### config.mk
export PLATFORM = asap7
export DESIGN_NAME = packet_dispatcher
export DESIGN_NICKNAME = d
export VERILOG_FILES = /design/src/rtl/packet_dispatcher.sv
export SDC_FILE = /design/constraint.sdc
export NUM_CORES = 1
export LEC_CHECK = 0
export ABC_AREA = 0
export BUFFER_PORTS_ARGS = -buffer_cell BUFx3_ASAP7_75t_R
export CAP_MARGIN = 5
export CORE_MARGIN = 0.75
export CORE_UTILIZATION = 61
export CORNER = TC
export DETAILED_ROUTE_END_ITERATION = 10
export GPL_ROUTABILITY_DRIVEN = 1
export PLACE_DENSITY_LB_ADDON = 0.1
export SYNTH_ARGS = -nofsm -noshare
export SYNTH_HDL_FRONTEND = slang
export SYNTH_SLANG_ARGS = --single-unit
### constraint.sdc
# times in ps, capacitances in fF
create_clock -name i_clock -period 583 [get_ports i_clock]
set_input_delay 58.3 -clock i_clock [delete_from_list [all_inputs] [get_ports i_clock]]
set_output_delay 58.3 -clock i_clock [all_outputs]
set_load 2 [all_outputs]
### src/rtl/packet_dispatcher.sv
// packet_dispatcher: sequences RX FIFO packets into loopback, config write, config readback or discard.
// Build option DISPATCH_ECHO_HEADER_EN: LOOP and RD send the header word to TX ahead of the payload.
module packet_dispatcher #(
  parameter int DATA_W      = 32,
  parameter int LEN_W       = 16,
  parameter int CFG_ADDR_W  = 4,
  parameter int TIMEOUT_CYC = 1024
) (
  input  logic                  i_clock,
  input  logic                  i_reset,
  input  logic [1:0]            i_packet_command,
  input  logic                  i_packet_fully_decoded,
  input  logic                  i_rx_fifo_is_empty_sig,
  input  logic [DATA_W-1:0]     i_rx_fifo_output_word,
  output logic                  o_rx_fifo_next_word_cmd,
  input  logic                  i_serial_is_busy_sig,
  output logic [DATA_W-1:0]     o_data_manager_output_data_word,
  output logic                  o_data_manager_output_next_cmd,
  output logic                  o_cfg_wr_en,
  output logic [CFG_ADDR_W-1:0] o_cfg_addr,
  output logic [DATA_W-1:0]     o_cfg_wr_data,
  input  logic [DATA_W-1:0]     i_cfg_rd_data,
  output logic                  o_busy,
  output logic                  o_error
);

`ifdef DISPATCH_ECHO_HEADER_EN
  localparam bit ECHO_HDR = 1'b1;
`else
  localparam bit ECHO_HDR = 1'b0;
`endif
  localparam int TO_W = $clog2(TIMEOUT_CYC + 1);

  typedef enum logic [2:0] {S_IDLE, S_HDR, S_LOOP, S_WR, S_RD, S_DROP} state_t;
  typedef enum logic [1:0] {CMD_LOOP, CMD_WR, CMD_RD, CMD_DROP} cmd_t;

  state_t                state;
  cmd_t                  cmd;
  logic [LEN_W-1:0]      remaining;
  logic [CFG_ADDR_W-1:0] wr_addr;
  logic                  gap;
  logic [TO_W-1:0]       empty_cnt;
  logic                  hdr_pending;
  logic [DATA_W-1:0]     hdr_word;

  logic [LEN_W-1:0]      hdr_len;
  logic [CFG_ADDR_W-1:0] hdr_base;
  logic                  pop_ok;
  logic                  tx_ok;
  logic                  last_word;
  logic                  watched;
  logic                  timeout_hit;

  assign hdr_len     = i_rx_fifo_output_word[DATA_W-1 -: LEN_W];
  assign hdr_base    = i_rx_fifo_output_word[CFG_ADDR_W-1:0];
  // The FIFO head only advances on the edge after a strobe, so every pop/start is followed by a gap.
  assign pop_ok      = !i_rx_fifo_is_empty_sig && !gap;
  assign tx_ok       = !i_serial_is_busy_sig && !gap;
  assign last_word   = (remaining == LEN_W'(1));
  assign watched     = (state == S_HDR) || (state == S_LOOP) || (state == S_WR) || (state == S_DROP);
  assign timeout_hit = watched && i_rx_fifo_is_empty_sig && (empty_cnt == TO_W'(TIMEOUT_CYC - 1));
  assign o_busy      = (state != S_IDLE);

  // NOTE: sequential state uses non-blocking assignments so every register samples pre-edge values.
  always_ff @(posedge i_clock) begin
    if (i_reset) begin
      state                           <= S_IDLE;
      cmd                             <= CMD_LOOP;
      remaining                       <= '0;
      wr_addr                         <= '0;
      gap                             <= 1'b0;
      empty_cnt                       <= '0;
      hdr_pending                     <= 1'b0;
      hdr_word                        <= '0;
      o_rx_fifo_next_word_cmd         <= 1'b0;
      o_data_manager_output_data_word <= '0;
      o_data_manager_output_next_cmd  <= 1'b0;
      o_cfg_wr_en                     <= 1'b0;
      o_cfg_addr                      <= '0;
      o_cfg_wr_data                   <= '0;
      o_error                         <= 1'b0;
    end else begin
      // NOTE: strobes default low here so each is a single-cycle pulse unless re-asserted below.
      o_rx_fifo_next_word_cmd        <= 1'b0;
      o_data_manager_output_next_cmd <= 1'b0;
      o_cfg_wr_en                    <= 1'b0;
      o_error                        <= 1'b0;
      gap                            <= 1'b0;

      if (!watched || !i_rx_fifo_is_empty_sig) empty_cnt <= '0;
      else                                     empty_cnt <= empty_cnt + 1'b1;

      if (i_packet_fully_decoded && state != S_IDLE) o_error <= 1'b1;

      if (timeout_hit) begin
        o_error <= 1'b1;
        state   <= S_IDLE;
      end else begin
        case (state)
          S_IDLE: if (i_packet_fully_decoded) begin
            cmd   <= cmd_t'(i_packet_command);
            state <= S_HDR;
          end
          S_HDR: if (pop_ok) begin
            o_rx_fifo_next_word_cmd <= 1'b1;
            gap                     <= 1'b1;
            remaining               <= hdr_len;
            wr_addr                 <= hdr_base;
            o_cfg_addr              <= hdr_base;
            hdr_word                <= i_rx_fifo_output_word;
            hdr_pending             <= ECHO_HDR && (hdr_len != '0) && (cmd == CMD_LOOP || cmd == CMD_RD);
            if (hdr_len == '0) state <= S_IDLE;
            else begin
              case (cmd)
                CMD_LOOP: state <= S_LOOP;
                CMD_WR:   state <= S_WR;
                CMD_RD:   state <= S_RD;
                CMD_DROP: state <= S_DROP;
              endcase
            end
          end
          S_LOOP: begin
            if (hdr_pending) begin
              if (tx_ok) begin
                o_data_manager_output_next_cmd  <= 1'b1;
                o_data_manager_output_data_word <= hdr_word;
                gap                             <= 1'b1;
                hdr_pending                     <= 1'b0;
              end
            end else if (pop_ok && !i_serial_is_busy_sig) begin
              o_rx_fifo_next_word_cmd         <= 1'b1;
              o_data_manager_output_next_cmd  <= 1'b1;
              o_data_manager_output_data_word <= i_rx_fifo_output_word;
              gap                             <= 1'b1;
              remaining                       <= remaining - 1'b1;
              if (last_word) state <= S_IDLE;
            end
          end
          S_WR: if (pop_ok) begin
            o_rx_fifo_next_word_cmd <= 1'b1;
            o_cfg_wr_en             <= 1'b1;
            o_cfg_addr              <= wr_addr;
            o_cfg_wr_data           <= i_rx_fifo_output_word;
            wr_addr                 <= wr_addr + 1'b1;
            gap                     <= 1'b1;
            remaining               <= remaining - 1'b1;
            if (last_word) state <= S_IDLE;
          end
          S_RD: begin
            // o_cfg_addr was set at least one cycle earlier, so i_cfg_rd_data has settled.
            if (hdr_pending) begin
              if (tx_ok) begin
                o_data_manager_output_next_cmd  <= 1'b1;
                o_data_manager_output_data_word <= hdr_word;
                gap                             <= 1'b1;
                hdr_pending                     <= 1'b0;
              end
            end else if (tx_ok) begin
              o_data_manager_output_next_cmd  <= 1'b1;
              o_data_manager_output_data_word <= i_cfg_rd_data;
              o_cfg_addr                      <= o_cfg_addr + 1'b1;
              gap                             <= 1'b1;
              remaining                       <= remaining - 1'b1;
              if (last_word) state <= S_IDLE;
            end
          end
          S_DROP: if (pop_ok) begin
            o_rx_fifo_next_word_cmd <= 1'b1;
            gap                     <= 1'b1;
            remaining               <= remaining - 1'b1;
            if (last_word) state <= S_IDLE;
          end
          default: state <= S_IDLE;
        endcase
      end
    end
  end

endmodule
After elaboration in Yosys (flattened, before gate mapping)

Index checks and enable logic that the tools add are counted.

Shift operators: 0
Div/mod/pow operators: 0
$lt $le $gt $ge: 0
Reduce and logical (&&, ||, !) cells: 38
Muxes and demuxes: 45
Bitwise gates (word level): 2
Multipliers: 0
Equal/unequal tests: 20
Add/sub/neg operators: 4

Operator list:

| operator                | number |
|---|---|
| $mux W32                | 5 |
| $mux W16                | 6 |
| $pmux W16 S4            | 1 |
| $pmux W32 S2            | 1 |
| $mux W3                 | 9 |
| $mux W4                 | 5 |
| $eq A16 B1 Y1 const B   | 1 |
| $logic_not A16 Y1       | 1 |
| $sub A16 B1 Y16 const B | 1 |
| $pmux W3 S5             | 1 |
| $ne A2 B2 Y1 const B    | 6 |
| $pmux W3 S4             | 1 |
| $pmux W4 S3             | 1 |
| $reduce_and A3 Y1       | 4 |
| $add A11 B1 Y11 const B | 1 |
| $eq A11 B10 Y1 const B  | 1 |
| $mux W1                 | 10 |
| $add A4 B1 Y4 const B   | 2 |
| $pmux W4 S2             | 1 |
| $reduce_and A4 Y1       | 2 |
| $reduce_and A8 Y1       | 1 |
| $reduce_or A2 Y1        | 4 |
| $reduce_and A7 Y1       | 1 |
| $eq A3 B2 Y1 const B    | 2 |
| other kinds (20)        | 41 |

Flip-flop bits (word level): 142
Memories kept: 0
Memory bits (read-only): 0
Input port bits: 71
Word-level logic and storage cells: 124
Memory bits (writable): 0
Bits in latches: 0
Output and inout port bits: 73

Logic depth before layout (Yosys ltp)

Gate-level depths: netlist of run 1.

Word-level depth: 8
Mapped depth: 8
Gate-level depth less buffers: 6

Worst setup path before layout of run 1

Ideal clock, no wire load.

Path type: flip-flop to flip-flop
Start: register empty_cnt[0]
End: register o_data_manager_output_data_word[0]
Buffers on the path: 1
Period minus slack after synthesis: 347.3 ps
Arrival time: 327.1 ps
Data required time: 562.8 ps
Library setup time: 20.2 ps
Setup slack: 235.7 ps
Cell stages (with the launch flop): 8
Cell sequence: DFFHQNx1 > OR5x1 > OR4x1 > OR5x1 > NAND2x2 > BUFx6f > AO221x1 > AND3x2

Longest elaborated chain between the ends: 4

Ends and longest elaborated chain:

| element                            | line | source |
|---|---|---|
| start, declared                    | 42   | `logic [TO_W-1:0] empty_cnt;` |
| start signal, assigned             | 91   | `else empty_cnt <= empty_cnt + 1'b1;` |
| $eq A11 B10 Y1                     | 61   | `assign timeout_hit = watched && i_rx_fifo_is_empty_sig && (empty_cnt == TO_W'(TIMEOUT_CYC - 1));` |
| $logic_and A1 B1 Y1                | 61   |  |
| $not A1 Y1 (no source line)        | n/a  |  |
| $reduce_and A4 Y1 (no source line) | n/a  |  |
| end signal, assigned               | 126  | `o_data_manager_output_data_word <= hdr_word;` |
| end signal, assigned               | 133  | `o_data_manager_output_data_word <= i_rx_fifo_output_word;` |
| end signal, assigned               | 154  | `o_data_manager_output_data_word <= hdr_word;` |
| end, declared                      | 17   | `output logic [DATA_W-1:0] o_data_manager_output_data_word,` |

Every way passes these cells.
A chain may end at the register's enable or synchronous reset.

Worst setup path after layout of run 1

Start: register state[1]
End: register remaining[12]

Longest elaborated chain between the ends: 8
Elaborated cells between the ends (all ways): 21
Those cells by class: eq/ne (11); mux (1); bitwise (1); reduce/logical (8)

Ends and longest elaborated chain:

| element                                             | line   | source |
|---|---|---|
| start, declared                                     | 37     | `state_t state;` |
| start signal, assigned                              | 67     | `state <= S_IDLE;` |
| start signal, assigned                              | 97     | `state <= S_IDLE;` |
| start signal, assigned                              | 102    | `state <= S_HDR;` |
| $eq A3 B1 Y1 / $eq A3 B2 Y1 (equally long branches) | 60, 99 |  |
| $logic_or A1 B1 Y1 (3 in series)                    | 60     | `assign watched = (state == S_HDR) \|\| (state == S_LOOP) \|\| (state == S_WR) \|\| (state == S_DROP);` |
| $logic_and A1 B1 Y1 (2 in series)                   | 61     |  |
| $not A1 Y1 (no source line)                         | n/a    |  |
| $reduce_and A8 Y1 (no source line)                  | n/a    |  |
| end signal, assigned                                | 107    | `remaining <= hdr_len;` |
| end signal, assigned                                | 135    | `remaining <= remaining - 1'b1;` |
| end signal, assigned                                | 146    | `remaining <= remaining - 1'b1;` |
| end, declared                                       | 39     | `logic [LEN_W-1:0] remaining;` |

Parallel ways exist; a longest one is shown, timed or not.

==> flow_summary.yaml, run 1 <==
outcome:
  status: "finished, final reports clean"
cts:
  cts_tree: "built"
  clock-sinks: 142
  cts_resized: 0
  clk_pin_slew_ps: 16
  cts_setup_buffers: 0
  ctsHoldBuffers: 0
  clockRootBuffer: "BUFx4"
  htree_levels: 4
  clockBufferDepth: 2
  worst_skew_pair.late_latency_ps: 85
  cts_buffers: 17
timing:
  period_needed_ps: 458
  maxSlewViolCount: 0
  fin_setup_tns_ps: 0
  clock.fmax_mhz: 2180
  hold_viol: 0
  relSlewSlack_pct: 33.6
  worstMarginPinSlew_ps: 212
  setup_viol: 0
  rsz0062_at_grt: "false"
  fin_skew_ps: 6.19
  fin_crit_sh_pct: 78.6
yosys:
  synthFlopType: "DFFHQNx1"
  synthCells: 857
  synth.area.top_cells: "DFFHQNx1 (39%), AO21x1 (10%), OA211x2 (8.6%), INVx1 (5.3%), NAND2x1 (5.3%)"
  synth-warning-count: 1
  synth.most_common_cell: "DFFHQNx1"
  yosysSeqAreaShare_pct: 39.3
  async_flop_share_pct: 0
  yosys-top-cells-count: "DFFHQNx1 (142), INVx1 (128), AO21x1 (123)"
  synth_top_area_share_pct: 39.3
  synth_cell_types: 30
  synth-seq-cells: 142
  synth_nets: 928
  synth_area_leader_cell: "DFFHQNx1"
  synth_area_um2: 105
  avgSynthCellArea_um2: 0.123
layout:
  area_delta_synth_final_pct: 17.2
  n_antenna_cell: 0
  final_layout_size_suffix_gt1_share_pct: 35.3
  final_area_um2: 123
  final_net_count: 1033
placed_design:
  placed_area_um2: 116
  gp_routability_congestion: 0.598
  place.detailed.hpwl_mm: 1.62
  io_buffers: 143
flow_run:
  cap_viol_max_count: 0
floorplanning:
  start_util_pct: 61.9
  ioPinCount: 144
  die-area_um2: 214
  die_h_um: 14.6
  rows: 48
  core_um2: 170
  die_w_um: 14.6
pwr:
  pwr-share-comb_pct: 35.2
  cellPowerDensity_mw_per_mm2: 9480
  p_clk_share_pct: 30.7
  peakVddDrop_mv: 3.47
  switching_share_pct: 30.1
  sequentialPowerShare_pct: 34.1
  p_leak_uw: 0.124
  intPower_uw: 817
  p_switching_uw: 352
setup_path:
  timing_worst_setup_path_type: "reg -> reg"
  r2r_start: "state[1]"
  r2r_cells: 6
  start_kind: "flip-flop"
  end_kind: "flip-flop"
  critPathArrivalTime_ps: 523
  worstPathMaxFanout: 34
  cp-endpoint: "remaining[12]"
  cp-startpoint: "state[1]"
  required_ps: 648
  r2r_end: "remaining[12]"
  rrSetupSlack_ps: 125
detailed_routing:
  drtIter0Drc: 223
  avgViaCountPerCell: 7.91
  wl_m2_um: 754
  drc: 0
  wirelength_mm: 2.40
  m3_wirelength_mm: 1.20
  antenna_left: 0
  num_vias: 8467
  firstDrtPassIters: 4
  wl_m4_um: 349
  detail_route.wl_per_cell_um: 2.24
global_route:
  grtUsagem2_pct: 30.0
  grt_pass1_wl_mm: 3.76
  busiest_layer: "M2"
  grt_usage_pct: 13.7
  grt_max_degree: 84
  grt_pass1_vias: 7809
  grtUsagem3_pct: 28.8
  grt-ovfl-total: 0
  m4_usage_pct: 3.29
worst_hold_path:
  hold_depth: 3
  hold_class: "in -> reg"
## stage by stage
| stage | hold slack [ps] | setup slack [ps] | utilization, % | total power, uW | std cells |
|---|---|---|---|---|---|
| global route | 0.426 | 115 | 72.5 | 1200 | 1071 |
| detailed placement | 65.4 | 132 | 68.4 | 815 | 1039 |
| floorplan | 61.5 | 236 | - | 757 | 857 |
| global placement | 64.0 | 139 | 68.4 | 807 | 1039 |
| finish | 2.34 | 125 | 72.5 | 1170 | 1071 |
| CTS | 2.04 | 128 | 72.5 | 1170 | 1071 |
## cells by family (layout without fill, tap and decap cells)
kind of cell,count (synthesis),in the layout,share of synthesized area [%]
buffers and inverters,196,314,10.4
AOI/OAI and AO/OA,278,278,28.7
and+or+nand+nor,231,231,20.1
xor gates and xnor gates,10,10,1.52
DFF,142,142,39.3
## cells in the final DEF, fill, tap and decap left out, types with 5 or more instances in the layout
| master | instances |
|---|---|
| NAND2x1 | 64 |
| OR2x2 | 7 |
| AND3x2 | 30 |
| NOR2x1 | 17 |
| AND3x1 | 57 |
| AO32x1 | 8 |
| OA21x2 | 9 |
| INVx1 | 127 |
| AOI21x1 | 11 |
| BUFx3 | 153 |
| OA211x2 | 78 |
| AOI211x1 | 6 |
| OR4x1 | 6 |
| OR3x1 | 14 |
| BUFx10 | 19 |
| AO221x1 | 35 |
| XOR2x2 | 7 |
| DFFHQNx1 | 142 |
| AND2x2 | 19 |
| AO21x1 | 123 |
| AND4x1 | 8 |
| BUFx24 | 5 |
## state kept, by name (all words and copies together) (netlist names), 3 cells and up
register                         count
empty_cnt                           11
o_cfg_addr                           4
wr_addr                              4
o_cfg_wr_data                       32
o_data_manager_output_data_word     32
remaining                           16
state                                3
hdr_word                            32
## area by class of cell
cell class,instances,area [um^2]
Clock inverter,5,0.685
Fill cell,871,46.7
Sequential cell,142,41.4
Clock buffer,27,6.36
Inverter,128,5.61
Multi-Input combinational cell,519,53.0
Tap cell,96,2.80
Timing Repair Buffer,154,13.5
## worst min path at each step
stage	slack (ps)	start	to
global placement	64	remaining[12]	remaining[12]
floorplan	62	remaining[12]	remaining[12]
global route	0.4	i_rx_fifo_output_word[7]	o_cfg_wr_data[7]
detailed placement	65	remaining[12]	remaining[12]
finish	2	i_packet_fully_decoded	o_error
CTS	2	i_packet_fully_decoded	o_error
## metal layers
layer,part of all wire [%],up-vias
M7,0.042,-
M6,0,2
M5,4.1,4
M4,15,124
M3,50,767
M2,31,4370
M1,-,3200
## power by group through the flow
stage / Combinational [uW] / Sequential (uW) / Clock (uW)
after floorplan: 357 / 400 / 0
after global placement: 400 / 407 / 0
after detailed placement: 407 / 409 / 0
after CTS: 409 / 399 / 360
after global routing: 429 / 401 / 368
final: 412 / 399 / 359
## worst max-delay path, stage by stage, from the launching register on
cell	delay [ps]
DFFHQNx1	107
AND2x2	87
AND2x2	50
NAND2x1	40
NAND2x1	59
OA211x2	69
AOI211x1	16
No activity file was read; power rests on OpenSTA's default activity.
==> run 2: changes to the inputs <==
--- a/config.mk
+++ b/config.mk
@@ -5,11 +5,11 @@
 export SDC_FILE = /design/constraint.sdc
 export NUM_CORES = 1
 export LEC_CHECK = 0
-export ABC_AREA = 0
+export ABC_AREA = 1
 export BUFFER_PORTS_ARGS = -buffer_cell BUFx3_ASAP7_75t_R
 export CAP_MARGIN = 5
 export CORE_MARGIN = 0.75
-export CORE_UTILIZATION = 61
+export CORE_UTILIZATION = 53
 export CORNER = TC
 export DETAILED_ROUTE_END_ITERATION = 10
 export GPL_ROUTABILITY_DRIVEN = 1
==> constraint.sdc (replaced) <==
# times in ps, capacitances in fF
create_clock -name i_clock -period 420 [get_ports i_clock]
set_input_delay 42 -clock i_clock [delete_from_list [all_inputs] [get_ports i_clock]]
set_output_delay 42 -clock i_clock [all_outputs]
set_load 2 [all_outputs]
==> run 2 against run 1 <==
Largest cell class unchanged; cell area rose by 17%; count of clock-buffer cells in the layout decreased by 3; wire length increased by 5.2%; sequential cell count did not move; synthesized area increased by 16%; register-to-register slack got worse by 69 ps; fmax rose by 26%; highest routed layer is now M5; clock skew grew 0.71 ps; synthesized cell count grew 15%; total power grew 37%; hold slack worse by 0.73 ps.
==> flow_summary.yaml, run 2 <==
yosys:
  synth.most_common_cell: "INVx1"
  synthCells: 983
  synth_compound_area_share_pct: 30.5
  yosysSeqAreaShare_pct: 34.0
  yosys.area_share.adder_pct: 0
  async_flop_share_pct: 0
  synth-seq-cells: 142
  synth_cell_types: 36
  yosys-top-cells-count: "INVx1 (148), DFFHQNx1 (142), AO21x1 (97)"
  synth-warning-count: 1
  synthFlopType: "DFFHQNx1"
  synth.area.top_cells: "DFFHQNx1 (34%), AO21x1 (7.0%), OAI21x1 (6.3%), NOR2x1 (6.3%), AOI21x1 (6.2%)"
  avgSynthCellArea_um2: 0.124
  synth_top_area_share_pct: 34.0
  synth_comb_area_leader: "compound AO/OA/AOI/OAI gates"
  synth_simple_gate_area_share_pct: 24.8
  synth_nets: 1054
  synthXorXnorAreaFrac_pct: 0.659
  synth_area_um2: 122
  synth_area_leader_cell: "DFFHQNx1"
setup_path:
  start_kind: "flip-flop"
  required_ps: 490
  timing_worst_setup_path_type: "reg -> reg"
  r2r_start: "state[2]"
  rrSetupSlack_ps: 56
  end_kind: "flip-flop"
  r2r_end: "o_data_manager_output_data_word[11]"
  critPathArrivalTime_ps: 433
  r2r_cells: 7
  worstPathMaxFanout: 68
timing:
  worstMarginPinSlew_ps: 192
  period_needed_ps: 364
  fin_crit_sh_pct: 86.6
  fin_setup_tns_ps: 0
  relSlewSlack_pct: 39.9
  rsz0062_at_grt: "false"
  setup_slack_ps: 56.1
  setup_viol: 0
  hold_viol: 0
  maxSlewViolCount: 0
  clock.fmax_mhz: 2750
  fin_skew_ps: 6.90
worst_hold_path:
  hold_class: "in -> reg"
  hold_depth: 5
  min_from: "i_cfg_rd_data[7]"
  hold_end: "o_data_manager_output_data_word[7]"
placed_design:
  io_buffers: 143
  place.detailed.hpwl_mm: 1.74
  pre_cts_ws_ps: 78.2
  gp_routability_congestion: 0.558
  placed_area_um2: 134
layout:
  layout_commonest_cell: "BUFx3"
  mostFrequentLayoutCells: "BUFx3 (153), INVx1 (147), DFFHQNx1 (142)"
  n_antenna_cell: 0
  final_layout_size_suffix_gt1_share_pct: 37.6
  area_delta_synth_final_pct: 18.9
  largestRegisters: "hdr_word (32), o_cfg_wr_data (32), o_data_manager_output_data_word (32)"
  final_area_um2: 145
  fill_cells: 1242
  final_net_count: 1255
  finalCoreUtilization_pct: 64.5
detailed_routing:
  m3_wirelength_mm: 1.26
  antenna_left: 0
  avgViaCountPerCell: 6.80
  wirelength_mm: 2.53
  detail_route.wl_per_cell_um: 1.93
  wl_m2_mm: 1.02
  wl_m4_um: 194
  drc: 0
  firstDrtPassIters: 3
  drtIter0Drc: 138
  num_vias: 8886
floorplanning:
  start_util_pct: 54.2
  ioPinCount: 144
  die_w_um: 16.7
  die-area_um2: 277
  die_h_um: 16.7
  core_um2: 225
  rows: 55
global_route:
  grt_usage_pct: 11.2
  grt_pass1_wl_mm: 4.07
  grt_pass1_vias: 8419
  grt_max_degree: 69
  grt-ovfl-total: 0
pwr:
  sequentialPowerShare_pct: 35.7
  p_clk_share_pct: 23.8
  p_switching_uw: 595
  pwr-share-comb_pct: 40.5
  p_leak_uw: 0.140
  peakVddDrop_mv: 3.52
  cellPowerDensity_mw_per_mm2: 11100
  power.total_uw: 1600
  intPower_uw: 1010
  switching_share_pct: 37.1
cts:
  clockRootBuffer: "BUFx4"
  htree_levels: 4
  cts_tree: "built"
  clockBufferDepth: 2
  cts_resized: 0
  cts_buffers: 17
  clk_pin_slew_ps: 16
  worst_skew_pair.late_latency_ps: 85
  clock-sinks: 142
flow_run:
  cap_viol_max_count: 0
outcome:
  status: "finished, final reports clean"
[run 2: changes by cell type after synthesis, moves of 25 or more]
cell	change
OA211x2	-75
NOR2x1	+70
OA21x2	+64
OAI21x1	+64
AOI21x1	+54
NOR2x2	+37
AND3x1	-35
AO221x1	-34
OAI22x1	+32
AND3x2	-30
AND2x4	+28
AO21x1	-26
BUFx2	-25
[run 2: metal layers]
metal	global-route usage (%)	share of wire (%)
M3	23.0	50
M7	0	0
M2	25.9	40
M4	2.90	7.7
M6	0	0
M5	2.38	2.2
[run 2: area by class of cell]
class | instances | area, um^2 | area share (%)
multi-input combinational | 628 | 68.1 | 47.0
sequential | 142 | 41.4 | 28.6
timing repair buffer | 236 | 19.8 | 13.7
inverter | 159 | 7.35 | 5.08
clock buffer | 24 | 4.36 | 3.01
tap | 110 | 3.21 | 2.22
clock inverter | 7 | 0.598 | 0.413
[run 2: power groups by stage]
stage	clock, uW	sequential [uW]	combinational, uW
floorplan	0	574	567
global placement	0	586	632
detailed placement	0	586	634
CTS	383	573	647
global route	397	576	682
finish	382	572	649
[run 2: worst max-delay path by stage]
stage            startpoint                             endpoint  slack, ps  depth (start not counted)
2_1_floorplan  empty_cnt[0]   o_data_manager_output_data_word[0]        127                         10
3_3_place_gp       state[2]                     o_cfg_wr_data[6]         80                          7
3_5_place_dp       state[0]                     o_cfg_wr_data[5]         78                          6
4_1_cts            state[0]                         hdr_word[20]         75                          6
5_1_grt            state[0]                         remaining[8]         61                          9
6_report           state[2]  o_data_manager_output_data_word[11]         56                          7
[run 2: kinds of logic after synthesis]
kind of cell,count (synthesis)
XOR/XNOR,5
AND/OR/NAND/NOR,281
flip-flops,142
AO/OA/AOI/OAI,342
buffers and inverters,213
[run 2: metrics by stage]
| stage | hold slack [ps] | std cells |
|---|---|---|
| floorplan | 51.5 | 983 |
| global placement | 55.6 | 1196 |
| detailed placement | 56.2 | 1196 |
| CTS | 0.0427 | 1288 |
| global route | 0.0573 | 1306 |
| finish | 1.61 | 1306 |
[run 2: what timing repair did]
| action | in CTS | in global routing |
|---|---|---|
| hold buffers | 61 | 18 |
| hold endpoints to repair | 60 | 18 |
| setup buffers | 0 | 0 |
[run 2: worst max-delay path: stages, from the launching register on]
cell      delay, ps
DFFHQNx1         92
INVx5            31
NAND3x2          34
BUFx10           43
NOR2x1           37
OAI22x1          23
OAI21x1          18
NOR2x2           12
